File: src/rtl/fetch_pkg.sv
// Shared types and constants for the fetch PC unit and its pipeline tracking.
package fetch_pkg;

  localparam int unsigned PC_W = 32;
  localparam logic [PC_W-1:0] RESET_PC_DEFAULT = 32'h0000_0000;

  // Fetch-to-decode pipeline register contents.
  typedef struct packed {
    logic [PC_W-1:0] pc;
    logic            taken;
    logic            valid;
  } if_id_t;

  // Decode-to-execute pipeline register contents.
  typedef struct packed {
    logic [PC_W-1:0] pc;
    logic            taken;
    logic            is_branch;
    logic            valid;
  } id_ex_t;

endpackage

File: src/rtl/sat_counter.sv
// Saturating up-counter: increments when en and inc are both high, sticks at all-ones.
module sat_counter #(
  parameter int W = 32
) (
  input  logic         clk,
  input  logic         rst,
  input  logic         en,
  input  logic         inc,
  output logic [W-1:0] count
);

  logic [W-1:0] count_q;
  logic [W-1:0] count_d;

  // Next count: step by one unless frozen or already saturated.
  always_comb begin
    count_d = count_q;
    if (en && inc && (count_q != {W{1'b1}})) begin
      count_d = count_q + {{(W-1){1'b0}}, 1'b1};
    end
  end

  // Count register with synchronous reset.
  always_ff @(posedge clk) begin
    if (rst) begin
      count_q <= '0;
    end else begin
      count_q <= count_d;
    end
  end

  assign count = count_q;

endmodule

File: src/rtl/fetch_pc_unit.sv
// Fetch PC register plus stage-2/stage-3 tracking of fetched PCs and their
// predicted-taken bits, feeding resolution information back to the BTB.
module fetch_pc_unit
  import fetch_pkg::*;
#(
  parameter logic [31:0] RESET_PC = RESET_PC_DEFAULT,
  parameter int          CNT_W    = 32
) (
  input  logic             clk,
  input  logic             rst,
  input  logic             memory_stall,
  input  logic             hazard_stall,
  input  logic [31:0]      btb_branchPC,
  input  logic             btb_flush,
  input  logic             btb_taken,
  input  logic             is_branch_2,
  output logic [31:0]      instructionPC_1,
  output logic [31:0]      pc_2,
  output logic             valid_2,
  output logic [31:0]      instructionPC_3,
  output logic             valid_3,
  output logic             is_branchInst_3,
  output logic             prev_taken_3,
  output logic [CNT_W-1:0] branch_cnt,
  output logic [CNT_W-1:0] mispred_cnt
);

  logic [PC_W-1:0] pc_q;
  logic [PC_W-1:0] pc_d;
  if_id_t          if_id_q;
  if_id_t          if_id_d;
  id_ex_t          id_ex_q;
  id_ex_t          id_ex_d;

  // Next-state selection: memory stall freezes, flush beats hazard, else advance.
  always_comb begin
    pc_d    = pc_q;
    if_id_d = if_id_q;
    id_ex_d = id_ex_q;
    if (!memory_stall) begin
      if (btb_flush) begin
        // Only valid bits are cleared; the stale payload is harmless because
        // the outputs that matter are gated by valid_3.
        pc_d          = btb_branchPC;
        if_id_d.valid = 1'b0;
        id_ex_d.valid = 1'b0;
      end else if (hazard_stall) begin
        id_ex_d.valid = 1'b0;
      end else begin
        pc_d              = btb_branchPC;
        if_id_d.pc        = pc_q;
        if_id_d.taken     = btb_taken;
        if_id_d.valid     = 1'b1;
        id_ex_d.pc        = if_id_q.pc;
        id_ex_d.taken     = if_id_q.taken;
        id_ex_d.is_branch = is_branch_2 & if_id_q.valid;
        id_ex_d.valid     = if_id_q.valid;
      end
    end
  end

  // PC and pipeline registers with synchronous reset.
  always_ff @(posedge clk) begin
    if (rst) begin
      pc_q    <= RESET_PC;
      if_id_q <= '0;
      id_ex_q <= '0;
    end else begin
      pc_q    <= pc_d;
      if_id_q <= if_id_d;
      id_ex_q <= id_ex_d;
    end
  end

  sat_counter #(.W(CNT_W)) u_branch_cnt (
    .clk   (clk),
    .rst   (rst),
    .en    (!memory_stall),
    .inc   (id_ex_q.valid & id_ex_q.is_branch),
    .count (branch_cnt)
  );

  sat_counter #(.W(CNT_W)) u_mispred_cnt (
    .clk   (clk),
    .rst   (rst),
    .en    (!memory_stall),
    .inc   (btb_flush),
    .count (mispred_cnt)
  );

  assign instructionPC_1 = pc_q;
  assign pc_2            = if_id_q.pc;
  assign valid_2         = if_id_q.valid;
  assign instructionPC_3 = id_ex_q.pc;
  assign valid_3         = id_ex_q.valid;
  // Bubbles must never look like a taken branch to the BTB.
  assign is_branchInst_3 = id_ex_q.is_branch & id_ex_q.valid;
  assign prev_taken_3    = id_ex_q.taken & id_ex_q.valid;

endmodule

File: config.mk
export PLATFORM = asap7
export DESIGN_NAME = fetch_pc_unit
export DESIGN_NICKNAME = d
export VERILOG_FILES = /design/src/rtl/fetch_pkg.sv /design/src/rtl/sat_counter.sv /design/src/rtl/fetch_pc_unit.sv
export SDC_FILE = /design/constraint.sdc
export NUM_CORES = 1
export LEC_CHECK = 0
export BUFFER_PORTS_ARGS = -buffer_cell BUFx2_ASAP7_75t_R
export CAP_MARGIN = 20
export CORE_MARGIN = 1
export CORE_UTILIZATION = 50
export CORNER = BC
export CTS_CLUSTER_DIAMETER = 8
export DETAILED_ROUTE_END_ITERATION = 10
export GPL_TIMING_DRIVEN = 0
export PLACE_DENSITY = 0.81
export SLEW_MARGIN = 20
export SYNTH_ARGS = -nofsm -noshare
export SYNTH_HDL_FRONTEND = slang
export SYNTH_HIERARCHICAL = 1
export SYNTH_MINIMUM_KEEP_SIZE = 0
export SYNTH_SLANG_ARGS = --single-unit
File: constraint.sdc
# times in ps, capacitances in fF
create_clock -name clk -period 370 [get_ports clk]
set_clock_uncertainty 20 [all_clocks]
set_input_delay 0 -clock clk [delete_from_list [all_inputs] [get_ports clk]]
set_output_delay 0 -clock clk [all_outputs]
set_load 3 [all_outputs]
==> Implementation_results.wiki, run 1 <==
{| class="wikitable"
! Metric !! Value
|-
| Run status || finished, final reports clean
|-
| Final period util || 0.726
|-
| Dominant synthesized flop cell || DFFHQNx1
|-
| Port bufs || 202
|-
| Post-CTS Setup Bufs || 0
|-
| Total GRT Usage || 0.119
|-
| TritonCTS clock tree || done
|-
| Leakage Power || 96.8 nW
|-
| Setup slack, reg-to-reg || 101 ps
|-
| Headroom to the max-slew limit || 0.831
|-
| Core Footprint || 217 um2
|-
| First-pass GRT wire length || 4400 um
|-
| Transition time of the tightest slew-check pin || 53.9 ps
|-
| Synth top cells by count || INVx1 (172), DFFHQNx1 (165), OA211x2 (113)
|-
| Slew Limit Fails || 0
|-
| Library cell with the largest summed area after synthesis || DFFHQNx1
|-
| Number of clock sinks || 165
|-
| Routed wirelength normalized by instance count || 1.94 um
|-
| Pre-antenna DRT Iters || 4
|-
| Die outline width || 16.9 um
|-
| Routability congestion estimate || 0.549
|-
| Hold Buf Count CTS || 221
|-
| CTS Buf Count || 17
|-
| Synth Cell Area || 111 um2
|-
| Xor/xnor share of the synthesized area || 0.0147
|-
| Post-synthesis compound-gate area fraction || 0.187
|-
| Final Hold Viols || 0
|-
| Number of failing setup endpoints in the final timing report || 0
|-
| Type of the worst setup path || reg2reg
|-
| Register bit count reported by yosys || 165
|-
| Synthesis Warnings || 34
|-
| Worst setup SP type || register
|-
| Fraction of the mapped netlist area in simple logic gates || 0.214
|-
| Via Count || 9,567
|-
| Initial core utilization || 0.513
|-
| Finished layout cell area || 150 um2
|-
| Antenna-violating nets left || 0
|-
| Number of placed instances with taps included || 1,200
|-
| Maximum capacitance violations || 0
|-
| Net count, final || 1,371
|-
| Max Fclk || 3720 MHz
|-
| Die area || 286 um2
|-
| Cell variety after synth || 30
|-
| Wire length the detailed router placed on M2 || 998 um
|-
| Placement Cell Area || 129 um2
|-
| Portion of the post-synthesis area used by sequential elements || 0.433
|-
| CTS HTree Levels || 4
|-
| Syn_area_per_cell || 0.125 um2
|-
| Iter 0 DRT Violations || 139
|-
| Post-cts repair resize count || 0
|-
| Uppermost layer routed || M5
|-
| Gr ovfl total || 0
|-
| Most frequent cell after synthesis || INVx1
|-
| Via count of the first global-routing pass || 9,053
|-
| Antenna diode count || 0
|-
| Clock root buffer || BUFx4
|-
| Layout Area Growth over Synthesis || 34.9%
|-
| Mapped Nets || 929
|-
| Adder-cell area share of the yosys netlist || 0
|-
| Hold Crit Class || in2reg
|-
| Detail Route M3 WL || 1420 um
|-
| Die Y || 16.9 um
|-
| Clock latency of the later-clocked register in the worst-skew pair || 63 ps
|-
| Endpoint required time on the critical path || 398 ps
|-
| Post-synthesis cell count || 890
|-
| Proportion of layout cells with a drive suffix above 1 || 0.556
|-
| Clock edge transition at the registers on the reported setup and hold paths || 14 ps
|-
| Final-layout fill cell count || 1,062
|-
| Highest net fanout along the worst path || 10
|-
| PD cells || 10,200 nW/um2
|-
| Estimated wirelength of the detail-placed design || 1820 um
|-
| Post-synth top area share || 0.433
|-
| Average vias per placed instance || 6.59
|-
| Tot Pwr || 1.52 mW
|-
| Worst Setup End Kind || register
|-
| Setup total negative slack || 0 ps
|-
| Routed WL || 2810 um
|-
| Pin count of the biggest net entering global routing || 17
|-
| VDD IR max || 4.53 mV
|-
| Dominant combinational cell family by area after synthesis || simple AND/OR/NAND/NOR gates
|-
| Tmin final || 269 ps
|-
| Worst endpoint data arrival time || 297 ps
|-
| Max Buffers Root-to-Sink || 2
|-
| Asr flop ratio synth || 0
|-
| Number of remaining DRC errors || 0
|-
| Core Rows || 54
|-
| Io pins || 203
|-
| Largest cells by area after synthesis || DFFHQNx1 (43%), OA211x2 (12%), INVx1 (6.8%)
|-
| Final cell count without fillers || 1,451
|-
| RSZ-0062 raised after global routing || no
|-
| M4 Wirelength || 285 um
|}
==> per-layer routing <==
layer,up-vias,track usage
M1,3758,-
M2,5033,0.253
M3,644,0.254
M4,132,0.0359
M5,0,0.0350
M6,0,0
M7,-,0
==> critical path, stage by stage (launching register included) <==
cell and delay, ps:
DFFHQNx1 51, OR4x1 39, OR5x1 46, NOR2x1 18
AO21x1 19, BUFx6f 16, BUFx6f 18, NOR2x1 12
AOI211x1 11
==> state kept, by name, indices dropped and copies added, names as in the netlist <==
name	count
id_ex_q	2
if_id_q	1
instructionPC_1	32
instructionPC_3	32
pc_2	32
u_branch_cnt/count	32
u_mispred_cnt/count	32
valid_2	1
valid_3	1
==> layout by cell type, fill, tap and decap left out, types with 9 or more instances in the layout <==
master	instances
OR3x1	37
NOR2x1	14
BUFx10	16
AO21x1	11
BUFx2	512
NAND2x1	86
BUFx6f	9
OAI21x1	22
AOI211x1	10
DFFHQNx1	165
OR2x2	32
OA21x2	12
AND2x2	15
OR5x1	14
INVx1	172
AND3x1	19
OA211x2	113
OR4x1	32
==> kinds of logic after synthesis <==
logic type                after synthesis
buffers and inverters                 282
xor gates and xnor gates               10
DFF                                   165
and+or+nand+nor                       257
AOI/OAI and AO/OA                     176
==> worst paths after layout <==
check	startpoint	to	cells after the start
worst max-delay path	u_mispred_cnt/count[0]$_SDFFE_PP0P_	u_mispred_cnt/count[10]$_SDFFE_PP0P_	8
worst min-delay path	btb_taken	if_id_q[1]$_SDFFE_PP0P_	7
worst max register to register	u_mispred_cnt/count[0]$_SDFFE_PP0P_	u_mispred_cnt/count[10]$_SDFFE_PP0P_	8
worst min register to register	u_branch_cnt/count[31]$_SDFFE_PP0P_	u_branch_cnt/count[31]$_SDFFE_PP0P_	1
==> final cells by class <==
cell class,count,area (um2),area share
clock buffers,20,3.67,0.0245
inverters,172,7.52,0.0502
multi-input cells,443,46.2,0.308
well taps,108,3.15,0.0210
clock inverters,10,1.12,0.00749
plain buffers,110,9.30,0.0621
repair buffers,423,30.8,0.206
flip-flops and latches,165,48.1,0.321
==> power by group <==
part | total, mW | switching [mW] | internal (mW)
clock network | 0.561 | 0.272 | 0.289
registers | 0.721 | 0.0170 | 0.704
logic | 0.240 | 0.110 | 0.130
total | 1.52 | 0.399 | 1.12
==> metrics by stage <==
step	utilization	setup WS (ps)	hold slack, ps
detailed placement	0.596	104	2.56
global placement	0.596	104	1.87
CTS	0.692	105	1.71
floorplan	-	115	-14.8
finish	0.692	101	4.26
global route	0.692	94.4	2.45
(Power assumes the default switching activity.)
==> run 2, diff against run 1 <==
Settings changed: PLACE_DENSITY 0.81 to 0.84.
Clock period 370 ps to 220 ps, I/O delays scaled along.
==> run 2 against run 1 <==
  * The run now ends with setup timing unresolved
  * Sequential power increased by 68%
  * Worst hold slack improved by 0.44 ps
  * Utilization increased by 4.2 points
  * Via count increased by 6.5%
  * Non-clock buffer count increased by 66
  * Global-route usage increased by 1.1 points
==> Implementation_results.wiki, run 2 (synthesis results as in run 1) <==
{| class="wikitable"
! Metric !! Value
|-
| Run status || finished, violations left
|-
| Violated checks || setup timing
|-
| Endpoint required time on the critical path || 254 ps
|-
| Die Y || 16.9 um
|-
| Most frequent standard cell in the layout excluding fill and tap cells || BUFx2
|-
| PD cells || 17,700 nW/um2
|-
| Hold Crit Class || in2reg
|-
| Transition time of the tightest slew-check pin || 54.8 ps
|-
| Proportion of layout cells with a drive suffix above 1 || 0.592
|-
| Area used by multi-input combinational logic || 46.8 um2
|-
| Cells along the critical path || OR4x1 > OR5x1 > OR2x2 > OR4x1 > NOR3x1 > OA211x2
|-
| Pre-antenna DRT Iters || 4
|-
| Routed wirelength normalized by instance count || 2.03 um
|-
| Via Count || 10,187
|-
| Hold Worst Slack || 4.71 ps
|-
| Headroom to the max-slew limit || 0.829
|-
| Slew Limit Fails || 0
|-
| RSZ-0062 raised after global routing || yes
|-
| Routed WL || 3090 um
|-
| Worst Setup End Kind || register
|-
| Sequential cell area in the final layout || 48.2 um2
|-
| Worst setup SP type || register
|-
| Core Rows || 54
|-
| Maximum capacitance violations || 0
|-
| Antenna-violating nets left || 0
|-
| Net count, final || 1,437
|-
| Average vias per placed instance || 6.71
|-
| Routability congestion estimate || 0.553
|-
| Launching instance or port of the critical path || u_mispred_cnt/count[3]$_SDFFE_PP0P_
|-
| Final period util || 1.14
|-
| Setup total negative slack || -1226 ps
|-
| Most prevalent standard cell on the critical path || OR4x1
|-
| Clock edge transition at the registers on the reported setup and hold paths || 15 ps
|-
| Type of the worst setup path || reg2reg
|-
| Initial core utilization || 0.513
|-
| Final Hold Viols || 0
|-
| Antenna diode count || 0
|-
| Total GRT Usage || 0.130
|-
| Leakage Power || 110 nW
|-
| Startpoint of the most critical hold path || is_branch_2
|-
| Die area || 286 um2
|-
| Highest net fanout along the worst path || 4
|-
| Port bufs || 202
|-
| Die outline width || 16.9 um
|-
| Pin count of the biggest net entering global routing || 17
|-
| Longest individual stage delay on the worst path || 46 ps
|-
| Beginning of the worst register-to-register path || u_mispred_cnt/count[3]$_SDFFE_PP0P_
|-
| Worst endpoint data arrival time || 284 ps
|-
| Max Fclk || 4000 MHz
|-
| Estimated wirelength of the detail-placed design || 1870 um
|-
| CTS Buf Count || 17
|-
| Placement Cell Area || 130 um2
|-
| Number of failing setup endpoints in the final timing report || 63
|-
| Gr ovfl total || 0
|-
| Final-layout fill cell count || 942
|-
| Clock root buffer || BUFx4
|-
| Tmin final || 250 ps
|-
| Io pins || 203
|-
| CTS HTree Levels || 4
|-
| Core Footprint || 217 um2
|-
| Final cell count without fillers || 1,519
|-
| Worst-path cell with the longest stage delay || DFFHQNx1
|-
| Max Buffers Root-to-Sink || 2
|-
| TritonCTS clock tree || done
|-
| Worst Setup Slack, final || -30.3 ps
|-
| VDD IR max || 7.53 mV
|-
| First-pass GRT wire length || 4780 um
|-
| Iter 0 DRT Violations || 176
|-
| Layout Area Growth over Synthesis || 43.2%
|-
| Finished layout cell area || 159 um2
|-
| Most used cells in the layout excluding fill and tap cells || BUFx2 (511), INVx1 (172), DFFHQNx1 (157), OA211x2 (113), NAND2x1 (86)
|-
| Clock latency of the later-clocked register in the worst-skew pair || 63 ps
|-
| Number of clock sinks || 165
|-
| Number of placed instances with taps included || 1,200
|-
| Via count of the first global-routing pass || 9,750
|-
| Number of remaining DRC errors || 0
|}
-- run 2: changes by cell type in the layout (fill, tap and decap cells not counted), moves of 4 or more --
cell      previous run  this run
AO21x1              11         7
AO21x2               2         6
BUFx3                8        69
DFFHQNx1           165       157
DFFHQNx2             0         8
INVx3                4         0
NOR2x1              14        10
NOR2x2               0         4
-- run 2: layout make-up --
class / count / area share
Multi-Input combinational cell: 443 / 0.294
Buffer: 108 / 0.0588
Inverter: 172 / 0.0473
Sequential cell: 165 / 0.303
Clock buffer: 23 / 0.0315
Tap cell: 108 / 0.0198
Clock inverter: 9 / 0.0115
Timing Repair Buffer: 491 / 0.233
-- run 2: critical path: cells and delay by family (launching register included) --
kind	cells	cell delay (ps)
and+or+nand+nor	5	152
DFF	1	46
AOI/OAI and AO/OA	1	22
-- run 2: final timing paths --
check	end	slack, ps	depth (start not counted)
worst max-delay path	u_mispred_cnt/count[24]$_SDFFE_PP0P_	-30	6
worst min-delay path	id_ex_q[1]$_SDFFE_PP0P_	5	8
worst max register to register	u_mispred_cnt/count[24]$_SDFFE_PP0P_	-30	6
worst min register to register	u_branch_cnt/count[31]$_SDFFE_PP0P_	20	1
-- run 2: report_power, final --
part | switching [mW] | internal [mW] | total [mW]
logic | 0.193 | 0.224 | 0.417
registers | 0.0292 | 1.18 | 1.21
clock network | 0.500 | 0.685 | 1.18
total | 0.722 | 2.09 | 2.81
-- run 2: stage by stage --
step	setup WS, ps	total power, mW	utilization
6_report	-30.3	2.81	0.735
5_1_grt	-34.4	2.87	0.735
4_1_cts	-24.8	2.80	0.732
3_5_place_dp	-44.2	1.55	0.600
3_3_place_gp	-43.3	1.55	0.600
2_1_floorplan	-32.8	1.47	-
-- run 2: repair_timing --
| action | in CTS | in global routing |
|---|---|---|
| endpoints found under the setup margin | 64 | 64 |
| pin swaps | 41 | 24 |
| setup buffers | 57 | 8 |
| gates resized for setup | 17 | 5 |
| hold buffers | 220 | 0 |
| hold endpoints to repair | 134 | 0 |
| gates cloned | 4 | 0 |
-- run 2: routing by layer --
layer	up-vias	wire [um]	GRT usage
M5	0	181	0.0533
M6	0	0	0
M3	769	1570	0.281
M2	5343	1010	0.261
M7	-	0	0
M1	3893	-	-
M4	182	326	0.0328
